<file path="src/rtl/prog_sequencer.sv">
// Program-flow sequencer: selects a program slot on Start, then steps or branches the
// fetch PC each cycle until a halt word or the cycle budget ends the run.
module prog_sequencer #(
    parameter int PC_W        = 8,
    parameter int INSTR_W     = 9,
    parameter int HALT_CODE   = 0,
    parameter int NUM_PROGS   = 3,
    parameter int SEL_W       = 2,
    parameter int PROG_STRIDE = 64,
    parameter int CNT_W       = 16,
    parameter int MAX_CYCLES  = 65535
) (
    input  logic               i_clk,
    input  logic               i_reset,
    input  logic               i_start,
    input  logic [SEL_W-1:0]   i_prog_sel,
    input  logic [INSTR_W-1:0] i_instruction,
    input  logic               i_branch_rel,
    input  logic               i_zero,
    input  logic [PC_W-1:0]    i_target,
    input  logic               i_stall,
    output logic [PC_W-1:0]    o_pc,
    output logic               o_run,
    output logic               o_ack,
    output logic [CNT_W-1:0]   o_cycle_count,
    output logic               o_fault
);

    typedef enum logic [1:0] {
        S_IDLE = 2'd0,
        S_RUN  = 2'd1,
        S_DONE = 2'd2
    } state_t;

    localparam logic [PC_W-1:0]    PC_ONE      = PC_W'(1);
    localparam logic [PC_W-1:0]    STRIDE      = PC_W'(PROG_STRIDE);
    localparam logic [CNT_W-1:0]   CNT_ONE     = CNT_W'(1);
    localparam logic [CNT_W-1:0]   LAST_CYCLE  = CNT_W'(MAX_CYCLES - 1);
    localparam logic [CNT_W-1:0]   BUDGET      = CNT_W'(MAX_CYCLES);
    localparam logic [INSTR_W-1:0] HALT_WORD   = INSTR_W'(HALT_CODE);
    localparam logic [SEL_W:0]     NUM_PROGS_W = (SEL_W + 1)'(NUM_PROGS);

    state_t            r_state;
    logic [PC_W-1:0]   r_pc;
    logic              r_run;
    logic              r_ack;
    logic [CNT_W-1:0]  r_cnt;
    logic              r_fault;

    logic              w_sel_ok;
    logic [PC_W-1:0]   w_base;

    // Slot base wraps modulo 2^PC_W, which the PC_W-wide product gives for free.
    assign w_sel_ok = ({1'b0, i_prog_sel} < NUM_PROGS_W);
    assign w_base   = PC_W'(i_prog_sel) * STRIDE;

    // Run-control FSM with PC, cycle counter and sticky fault kept alongside the state.
    always_ff @(posedge i_clk) begin
        if (i_reset) begin
            r_state <= S_IDLE;
            r_pc    <= '0;
            r_run   <= 1'b0;
            r_ack   <= 1'b0;
            r_cnt   <= '0;
            r_fault <= 1'b0;
        end else begin
            case (r_state)
                S_IDLE, S_DONE: begin
                    if (i_start && w_sel_ok) begin
                        r_state <= S_RUN;
                        r_run   <= 1'b1;
                        r_ack   <= 1'b0;
                        r_pc    <= w_base;
                        r_cnt   <= '0;
                        r_fault <= 1'b0;
                    end else if (i_start) begin
                        r_fault <= 1'b1;
                    end else begin
                        r_fault <= r_fault;
                    end
                end
                S_RUN: begin
                    // Timeout outranks stall and halt so a stalled or looping program still ends.
                    if (r_cnt == LAST_CYCLE) begin
                        r_state <= S_DONE;
                        r_run   <= 1'b0;
                        r_ack   <= 1'b1;
                        r_fault <= 1'b1;
                        r_cnt   <= BUDGET;
                    end else begin
                        r_cnt <= r_cnt + CNT_ONE;
                        if (i_stall) begin
                            r_pc <= r_pc;
                        end else if (i_instruction == HALT_WORD) begin
                            r_state <= S_DONE;
                            r_run   <= 1'b0;
                            r_ack   <= 1'b1;
                        end else if (i_branch_rel && i_zero) begin
                            r_pc <= r_pc + i_target;
                        end else begin
                            r_pc <= r_pc + PC_ONE;
                        end
                    end
                end
                default: begin
                    r_state <= S_IDLE;
                    r_pc    <= '0;
                    r_run   <= 1'b0;
                    r_ack   <= 1'b0;
                    r_cnt   <= '0;
                    r_fault <= 1'b0;
                end
            endcase
        end
    end

    assign o_pc          = r_pc;
    assign o_run         = r_run;
    assign o_ack         = r_ack;
    assign o_cycle_count = r_cnt;
    assign o_fault       = r_fault;

endmodule

</file>
<file path="config.mk">
export PLATFORM = ihp-sg13g2
export DESIGN_NAME = prog_sequencer
export DESIGN_NICKNAME = d
export VERILOG_FILES = /design/src/rtl/prog_sequencer.sv
export SDC_FILE = /design/constraint.sdc
export NUM_CORES = 1
export LEC_CHECK = 0
export ABC_AREA = 1
export BUFFER_PORTS_ARGS = -buffer_cell sg13g2_buf_2
export CORE_ASPECT_RATIO = 2
export CORE_MARGIN = 20
export CORE_UTILIZATION = 35
export DETAILED_ROUTE_END_ITERATION = 6
export PLACE_DENSITY = 0.66
export SLEW_MARGIN = 20
export SYNTH_ARGS = -nofsm -noshare
export SYNTH_HDL_FRONTEND = slang
export SYNTH_SLANG_ARGS = --single-unit
</file>
<file path="constraint.sdc">
create_clock -name i_clk -period 3.9 [get_ports i_clk]
set_clock_uncertainty 0.2 [all_clocks]
set_input_delay 0.39 -clock i_clk [delete_from_list [all_inputs] [get_ports i_clk]]
set_output_delay 0.39 -clock i_clk [all_outputs]
set_load 0.01 [all_outputs]
</file>
==> results of run 1 <==
registers in the layout (all words and copies together) (netlist names):
name and count:
o_cycle_count 16, o_pc 8, o_fault 1, o_run 1, r_state 1
kinds of logic after synthesis:
logic type	after synthesis	share of synthesized area
xor+xnor	6	0.0293
other cells	1	0.00244
flops	27	0.445
simple gates	111	0.326
compound gates	39	0.130
buf+inv	32	0.0666
report_power, final:
group	internal [mW]	switching, mW
Combinational	0.0267	0.0410
Sequential	0.385	0.00594
Clock	0.0483	0.0627
layout by cell type (no fill, tap or decap):
master	netlist	layout
buf_4	0	5
buf_2	0	51
nor3_1	13	13
tiehi	1	27
or2_1	4	4
nor4_1	2	2
nor2_1	16	16
dfrbpq_1	27	27
inv_2	7	7
a21oi_1	20	20
nand4_1	5	5
nor2_2	7	7
a22oi_1	3	3
nor2b_1	6	6
nand3b_1	1	1
nand3_1	7	7
o21ai_1	11	11
nand2_1	38	38
a221oi_1	5	5
nand2b_1	1	1
nor3_2	1	1
xor2_1	6	6
and3_2	1	1
nor2b_2	2	2
inv_1	21	22
inv_4	1	1
buf_1	3	6
nand2_2	7	7
routing by layer:
metal	share of wire	wire length, um
Metal2	0.63	4070
Metal3	0.33	2170
Metal4	0.039	253
Metal5	0	0
metrics by stage:
step / instances / worst slack (ns) / utilization
floorplan: 242 / 2.25 / -
finish: 302 / 2.02 / 0.460
global placement: 296 / 1.80 / 0.451
detailed placement: 296 / 1.82 / 0.451
global route: 302 / 1.82 / 0.460
CTS: 302 / 2.01 / 0.460
worst max-delay path, cell delays in order, from the launching register on:
cell and delay, ns:
dfrbpq_1 0.23, inv_1 0.09, a22oi_1 0.19, inv_1 0.19, nor2_1 0.12, nand3b_1 0.13, nand2_1 0.11, buf_1 0.17
inv_1 0.16, a21oi_1 0.11, a21oi_1 0.07
how the worst max path moves through the flow:
stage	slack, ns	cells after the start	from	to
6_report	2.02	10	o_run	o_pc[6]
3_3_place_gp	1.80	11	i_prog_sel[1]	o_pc[6]
4_1_cts	2.01	10	o_run	o_pc[6]
2_1_floorplan	2.25	16	i_zero	o_pc[7]
3_5_place_dp	1.82	11	i_prog_sel[1]	o_pc[6]
5_1_grt	1.82	10	o_run	o_pc[6]
area by class of cell:
| class | count | area (um^2) | share of cell area |
|---|---|---|---|
| multi-input combinational | 156 | 1440 | 0.388 |
| sequential | 27 | 1320 | 0.355 |
| timing repair buffer | 57 | 506 | 0.136 |
| tie | 27 | 196 | 0.0527 |
| inverter | 29 | 176 | 0.0473 |
| clock buffer | 5 | 72.6 | 0.0195 |
| clock inverter | 1 | 5.44 | 0.00146 |
==> impl_results.md, run 1 <==
* Post-DRT Antenna Nets at 0
* Vias in the first global route at 1,606
* Initial DRC Count at 116
* Reg2Reg Depth at 10
* GRT busiest layer: Metal2
* Nets at 328
* Tapcell Cnt at 0
* RR Startpoint: o_run
* Port-buffer cells at 51
* DR DRC count at 0
* Sink Count at 27
* Post-CTS Resized at 0
* Startpoint Class: flop
* Lkg Pwr at 279 nW
* CP arrival at 1.76 ns
* CTS Buffer Depth at 2
* Final setup violating endpoints at 0
* Hold_ws at 0.107 ns
* Post-Route WL at 6490 um
* Worst-margin pin slew at 0.201 ns
* Die Height at 170 um
* Final Hold Viols at 0
* Routed wire per std cell at 21.5 um
* I/O Pins at 52
* Area Growth Syn to Fin at 25.3%
* Post-CTS Setup Inserts at 0
* Max VDD drop at 2.20 mV
* CTS Buf Count at 5
* Power density cells at 153 nW/um^2
* RePlAce Congestion at 0.488
* CP Data Required Time at 3.78 ns
* Layout cell share with drive strength beyond 1 at 0.272
* Crit path capture type: flop
* Initial core utilization at 0.367
* Primary FF master, synth: dfrbpq_1
* CTS root buffer: buf_4
* Metal2 GRT Util at 0.166
* Fmax at 531 MHz
* Synth cell count leaders: 38 x nand2_1, 27 x dfrbpq_1, 21 x inv_1
* Max FO, Critical Path at 8
* Vias at 1,560
* Final clock period utilization by the worst path at 0.483
* Clk Latency, worst-skew pair at 0.20 ns
* Inserted Diodes at 0
* Max-Slew Margin vs Limit at 0.920
* Initial antenna violation count at 0
* Die W at 105 um
* Fin Setup TNS at 0 ns
* Max-slew violation count at 0
* Unrepaired setup endpoints after global routing: no
* Yosys Warn Count at 1
* Synth cell types at 26
* Rows at 33
* GRT overflow at 0
* CTS tree: built
* First drt pass iteration count at 4
* Placed instance area at 3640 um^2
* GR Metal4 Demand/Resource at 0.00385
* Die area at 17,900 um^2
* Cell Area, Synth at 2970 um^2
* Hold crit path type: reg2reg
* Final instance area at 3720 um^2
* Core area at 8080 um^2
* Hold Path Origin: o_fault
* CTS hold repair buffers at 0
* Min Tclk post-route at 1.88 ns
* H-tree depth at 2
* Routed vias/inst at 5.17
* Hold Crit Endpoint: o_fault
* Detail Placement HPWL at 5410 um
* Synth top area cells: dfrbpq_1 45%, nand2_1 9.3%, a21oi_1 6.1%
* Register area share after synthesis at 0.445
* Max-fanout violation count at 0
* Status: completed
* Filler cell count at 525
* Count leader, synth: nand2_1
* Global-route wire length before repair at 10,200 um
* Total Power at 570 uW
* Seq cells post-synth at 27
* Synth top area share at 0.445
* Reg2reg setup slack at 2.02 ns
* Largest net degree at the start of global routing at 9
* Metal3 usage at 0.0610
* Synth Area per Inst at 13.8 um^2
* Crit Path Class: reg2reg
* Dominant cell type by area after synthesis: dfrbpq_1
* Worst R2R End: o_pc[6]
* Clk slew on worst S/H paths at 0.05 ns
* Max-Cap Viols at 0
* Worst Hold Depth at 2
* Gate Count Post-Synth at 216
* GR Util All Layers at 0.0540
No activity file was read; power rests on OpenSTA's default activity.
==> inputs of run 2 (changes only) <==
--- a/config.mk
+++ b/config.mk
@@ -5,13 +5,13 @@
 export SDC_FILE = /design/constraint.sdc
 export NUM_CORES = 1
 export LEC_CHECK = 0
-export ABC_AREA = 1
+export ABC_AREA = 0
 export BUFFER_PORTS_ARGS = -buffer_cell sg13g2_buf_2
 export CORE_ASPECT_RATIO = 2
 export CORE_MARGIN = 20
 export CORE_UTILIZATION = 35
 export DETAILED_ROUTE_END_ITERATION = 6
-export PLACE_DENSITY = 0.66
+export PLACE_DENSITY = 0.65
 export SLEW_MARGIN = 20
 export SYNTH_ARGS = -nofsm -noshare
 export SYNTH_HDL_FRONTEND = slang
==> constraint.sdc (replaced) <==
create_clock -name i_clk -period 1.96 [get_ports i_clk]
set_clock_uncertainty 0.2 [all_clocks]
set_input_delay 0.196 -clock i_clk [delete_from_list [all_inputs] [get_ports i_clk]]
set_output_delay 0.196 -clock i_clk [all_outputs]
set_load 0.01 [all_outputs]
==> run 2 against run 1 <==
  * Global-route usage up 0.51 points
  * First-iteration DRC count down 4.3%
  * Largest power group unchanged
  * Worst hold slack worse by 0.066 ns
  * Via count rose by 33%
  * Critical endpoint is now o_pc[7]
  * Register-to-register slack worse by 1.6 ns
  * Sequential cell count unchanged
==> impl_results.md, run 2 <==
* Status: completed
* Setup WS post-layout at 0.392 ns (-1.62 ns)
* CTS Buffer Depth at 2 (unchanged)
* Max-fanout violation count at 0 (unchanged)
* Reg2reg setup slack at 0.39 ns (-1.62 ns)
* Max-Cap Viols at 0 (unchanged)
* # placed instances at 333 (+13%)
* CTS Buf Count at 5 (unchanged)
* CTS hold repair buffers at 1 (+1)
* Layout cell share with drive strength beyond 1 at 0.191 (-0.0803)
* Seq cells post-synth at 27 (unchanged)
* I/O Pins at 52 (unchanged)
* Hold crit path type: in2reg
* Synth top area share at 0.380 (-0.0650)
* Non-Filler Instances at 340 (+13%)
* Sink Count at 27 (unchanged)
* Gate Count Post-Synth at 252 (+17%)
* Vias at 2,082 (+33%)
* Global-route wire length before repair at 13,300 um (+31%)
* Inserted Diodes at 0 (unchanged)
* Die Height at 181 um (+6.3%)
* Core area at 9540 um^2 (+18%)
* Routed vias/inst at 6.12 (+19%)
* Compound-cell area share of the yosys netlist at 0.192 (+0.0623)
* Tapcell Cnt at 0 (unchanged)
* Fin util at 0.445 (-0.0152)
* Lkg Pwr at 339 nW (+21%)
* Synth Area per Inst at 13.8 um^2 (+0.38%)
* Max VDD drop at 4.50 mV (+100%)
* Commonest non-fill, non-tap cell in the layout: buf_2
* Die W at 110 um (+5.1%)
* GR Util All Layers at 0.0591 (+0.00511)
* Total Power at 1.16 mW (+100%)
* Min Tclk post-route at 1.57 ns (-0.315 ns)
* Max-Slew Margin vs Limit at 0.847 (-0.0725)
* Post-CTS Setup Inserts at 0 (unchanged)
* Detail Placement HPWL at 6880 um (+27%)
* Power density cells at 272 nW/um^2 (+78%)
* CP arrival at 1.43 ns (-0.33 ns)
* Yosys Warn Count at 1 (unchanged)
* Largest net degree at the start of global routing at 9 (unchanged)
* Max-slew violation count at 0 (unchanged)
* Routed wire per std cell at 24.2 um (+13%)
* Initial DRC Count at 111 (-4.3%)
* Synth cell count leaders: 27 x dfrbpq_1, 26 x nor2_1, 24 x a21oi_1
* RePlAce Congestion at 0.498 (+1.9%)
* Clk slew on worst S/H paths at 0.05 ns (about the same)
* Initial antenna violation count at 0 (unchanged)
* Crit path capture type: flop
* Vias in the first global route at 2,012 (+25%)
* H-tree depth at 2 (unchanged)
* Xor and xnor area share after synthesis at 0.0501 (+0.0208)
* Count leader, synth: dfrbpq_1
* CTS root buffer: buf_4
* Fin Setup TNS at 0 ns (unchanged)
* GRT overflow at 0 (unchanged)
* Port-buffer cells at 51 (unchanged)
* Final clock period utilization by the worst path at 0.800 (+0.317)
* CP Data Required Time at 1.82 ns (-1.96 ns)
* CTS tree: built
* Initial core utilization at 0.365 (-0.00273)
* Final setup violating endpoints at 0 (unchanged)
* Startpoint Class: flop
* Synth cell types at 34 (+31%)
* Max FFs per register at 16 (unchanged)
* Max FO, Critical Path at 8 (unchanged)
* Rows at 36 (+9.1%)
* Filler cell count at 620 (+18%)
* Fmax at 638 MHz (+20%)
* Die area at 20,000 um^2 (+12%)
* Unrepaired setup endpoints after global routing: no
* Primary FF master, synth: dfrbpq_1
* Dominant cell type by area after synthesis: dfrbpq_1
* Mux contribution to synthesized area at 0.00522 (+0.00522)
* DR DRC count at 0 (unchanged)
* Post-Route WL at 8220 um (+27%)
* Post-DRT Antenna Nets at 0 (unchanged)
* Cell Area, Synth at 3480 um^2 (+17%)
* Nets at 366 (+12%)
* Crit Path Class: reg2reg
* Final Hold Viols at 0 (unchanged)
* Synth top area cells: dfrbpq_1 38%, a21oi_1 6.3%, o21ai_1 6.0%
* Dpl ws at 0.339 ns (-1.48 ns)
* Area Growth Syn to Fin at 22.1%
* Worst-margin pin slew at 0.383 ns (+0.182 ns)
* Post-CTS Resized at 0 (unchanged)
* First drt pass iteration count at 4 (unchanged)
* Most frequent cells in the layout: 51 x buf_2, 27 x dfrbpq_1, 27 x tiehi, 26 x nor2_1, 24 x a21oi_1
* Simple logic cell fraction of the synthesized area at 0.329 (+0.00246)
* Main combinational cell family by area after synthesis: simple AND/OR/NAND/NOR gates
* Register area share after synthesis at 0.380 (-0.0650)
* Clk Latency, worst-skew pair at 0.20 ns (about the same)
## run 2: area by class of cell
class                      count  area (um^2)  share of cell area
timing repair buffer          62          552               0.130
tie                           27          196              0.0462
inverter                      17         92.5              0.0218
clock buffer                   5         72.6              0.0171
clock inverter                 1         5.44             0.00128
multi-input combinational    201         2000               0.472
sequential                    27         1320               0.312
## run 2: path summary, 6_finish.rpt
path                                        from  endpoint  depth (start not counted)
worst max-delay path            o_cycle_count[4]   o_pc[7]                          6
worst min-delay path                     i_start   o_fault                          3
worst max register to register  o_cycle_count[4]   o_pc[7]                          6
worst min register to register           o_fault   o_fault                          2
## run 2: power breakdown
| group | total (mW) | internal (mW) | switching (mW) |
|---|---|---|---|
| combinational | 0.163 | 0.0620 | 0.101 |
| sequential | 0.776 | 0.761 | 0.0144 |
| clock | 0.218 | 0.0961 | 0.122 |
| total | 1.16 | 0.919 | 0.237 |
## run 2: worst max-delay path, cell delays in order (launching register included)
cell and delay, ns:
dfrbpq_1 0.23, nand4_1 0.25, nor4_2 0.24, o21ai_1 0.17, nand2_2 0.13, a221oi_1 0.06
a221oi_1 0.15
## run 2: stage by stage
stage | hold slack (ns) | cell area, um^2
5_1_grt | 0.0539 | 4250
3_3_place_gp | 0.0838 | 4150
2_1_floorplan | 0.0950 | 3670
3_5_place_dp | 0.0940 | 4150
6_report | 0.0411 | 4250
4_1_cts | 0.0397 | 4250
## run 2: logic make-up after synthesis
| family | after synthesis |
|---|---|
| compound gates | 67 |
| xor+xnor | 12 |
| other cells | 1 |
| mux | 1 |
| buf+inv | 23 |
| flops | 27 |
| simple gates | 121 |
## run 2: routing by layer
metal | up-vias | track usage | wire length (um)
Metal1 | 1077 | - | -
Metal2 | 942 | 0.189 | 5100
Metal3 | 63 | 0.0640 | 2670
Metal4 | 0 | 0 | 458
Metal5 | - | 0 | 0
==> inputs of run 3 (changes only) <==
==> constraint.sdc (replaced) <==
create_clock -name i_clk -period 1.6 [get_ports i_clk]
set_clock_uncertainty 0.2 [all_clocks]
set_input_delay 0.16 -clock i_clk [delete_from_list [all_inputs] [get_ports i_clk]]
set_output_delay 0.16 -clock i_clk [all_outputs]
set_load 0.01 [all_outputs]
==> run 3 against run 2 <==
  * Worst hold slack got worse by 0.032 ns
  * Highest routed layer unchanged
  * Design area rose by 3.3%
  * Setup slack got worse by 0.30 ns
==> impl_results.md, run 3 (same netlist as run 2, synthesis figures left out) <==
* Worst Setup SP: o_pc[1]
* Vias at 2,052 (-1.4%)
* CP top delay family: simple AND/OR/NAND/NOR gates
* Sink Count at 27 (unchanged)
* Clk slew on worst S/H paths at 0.06 ns (about the same)
* Filler cell count at 633 (+2.1%)
* Min Tclk post-route at 1.51 ns (-0.0582 ns)
* Die Height at 181 um (unchanged)
* GR Util All Layers at 0.0580 (-0.00118)
* CTS root buffer: buf_4
* Rows at 36 (unchanged)
* Reg2reg setup slack at 0.09 ns (-0.30 ns)
* Max-slew violation count at 0 (unchanged)
* DR DRC count at 0 (unchanged)
* Worst Hold Depth at 3 (unchanged)
* CTS Buffer Depth at 2 (unchanged)
* Post-Route WL at 8260 um (+0.49%)
* CTS Buf Count at 5 (unchanged)
* Final setup violating endpoints at 0 (unchanged)
* Power density cells at 327 nW/um^2 (+20%)
* Layout cell share with drive strength beyond 1 at 0.196 (+0.00490)
* Detail Placement HPWL at 6860 um (-0.28%)
* Status: completed
* Final instance area at 4390 um^2 (+3.3%)
* Die area at 20,000 um^2 (unchanged)
* Post-DRT Antenna Nets at 0 (unchanged)
* Vias in the first global route at 1,914 (-4.9%)
* Hold Crit Endpoint: o_fault
* Placed instance area at 4230 um^2 (+1.8%)
* GRT overflow at 0 (unchanged)
* Crit Path Class: reg2reg
* Crit path capture type: flop
* H-tree depth at 2 (unchanged)
* Commonest non-fill, non-tap cell in the layout: buf_2
* Max-fanout violation count at 0 (unchanged)
* I/O Pins at 52 (unchanged)
* Initial DRC Count at 121 (+9.0%)
* Max VDD drop at 4.90 mV (+8.8%)
* Fin util at 0.460 (+0.0148)
* Port-buffer cells at 51 (unchanged)
* CTS tree: built
* RePlAce Congestion at 0.492 (-1.2%)
* Most frequent cells in the layout: 52 x buf_2, 27 x tiehi, 26 x nor2_1, 26 x dfrbpq_1, 26 x buf_1
* Final Hold Viols at 0 (unchanged)
* First drt pass iteration count at 4 (unchanged)
* Reg2Reg Depth at 8 (+2)
* Lkg Pwr at 329 nW (-2.8%)
* Initial antenna violation count at 0 (unchanged)
* Area Growth Syn to Fin at 26.1%
* Crit-path cells: and2_1 -> a21o_1 -> a22oi_1 -> buf_1 -> o21ai_1 -> and4_1 -> mux2_1 -> nand2_1
* Worst-margin pin slew at 0.382 ns (-0.00105 ns)
* Buf/Inv on CP at 1 (+1)
* Initial core utilization at 0.365 (unchanged)
* Max-Slew Margin vs Limit at 0.848 (about the same)
* Final clock period utilization by the worst path at 0.944 (+0.144)
* Clk Latency, worst-skew pair at 0.20 ns (about the same)
* Crit path largest cell delay at 0.25 ns (about the same)
* Die W at 110 um (unchanged)
* Routed vias/inst at 5.75 (-6.1%)
* CP arrival at 1.40 ns (-0.03 ns)
* Tapcell Cnt at 0 (unchanged)
* Global-route wire length before repair at 13,000 um (-2.2%)
* Unrepaired setup endpoints after global routing: no
* Max-Cap Viols at 0 (unchanged)
* Slowest CP cell: dfrbpq_1
* Fin Setup TNS at 0 ns (unchanged)
* Worst R2R End: o_pc[5]
* Core area at 9540 um^2 (unchanged)
* RR Startpoint: o_pc[1]
* Fmax at 662 MHz (+3.9%)
* Startpoint Class: flop
* Routed wire per std cell at 23.1 um (-4.3%)
* Hold crit path type: in2reg
* Max FFs per register at 16 (unchanged)
* Hold Path Origin: i_start
* Nets at 383 (+4.6%)
* Max FO, Critical Path at 6 (-2)
* CP Data Required Time at 1.49 ns (-0.33 ns)
* Inserted Diodes at 0 (unchanged)
* Largest net degree at the start of global routing at 9 (unchanged)
-- run 3: layout make-up --
class / instances / area, um^2 / share of cell area
multi-input combinational: 201 / 2020 / 0.460
inverter: 17 / 94.3 / 0.0215
timing repair buffer: 79 / 677 / 0.154
clock inverter: 1 / 5.44 / 0.00124
clock buffer: 5 / 72.6 / 0.0165
tie: 27 / 196 / 0.0447
sequential: 27 / 1320 / 0.302
-- run 3: how the worst max path moves through the flow --
stage	to	cells past startpoint
global placement	o_pc[6]	8
global route	o_pc[7]	7
finish	o_pc[5]	8
floorplan	o_pc[7]	7
detailed placement	o_pc[7]	8
CTS	o_pc[7]	7
-- run 3: stage by stage --
step                      power [mW]  hold slack (ns)  setup WS, ns  cells
after floorplan                 1.08           0.0950         0.194    278
after global placement          1.16           0.0851        0.0773    343
after detailed placement        1.16           0.0908        0.0410    343
after CTS                       1.43          0.00171        0.0710    350
after global routing            1.49           0.0199       0.00699    357
final                           1.43          0.00868        0.0899    357
-- run 3: worst min-delay path: stages --
cell and delay [ns]:
buf_2 0.07, o21ai_1 0.09, a21oi_1 0.06
-- run 3: what timing repair did --
action                     4_1_cts  5_1_grt
hold endpoints to repair         3        0
setup endpoints to repair        0        5
setup buffers                    0        7
gates resized for setup          0        4
hold buffers                     1        0
-- run 3: metal layers --
metal   track usage  wire, um
Metal5            0         0
Metal3       0.0588      2520
Metal2        0.190      5400
Metal4     0.000712       344
-- run 3: power by group --
part           switching (mW)  internal [mW]  total, mW
clock network           0.156          0.118      0.275
registers              0.0172          0.932      0.949
logic                   0.126         0.0831      0.209
total                   0.299           1.13       1.43
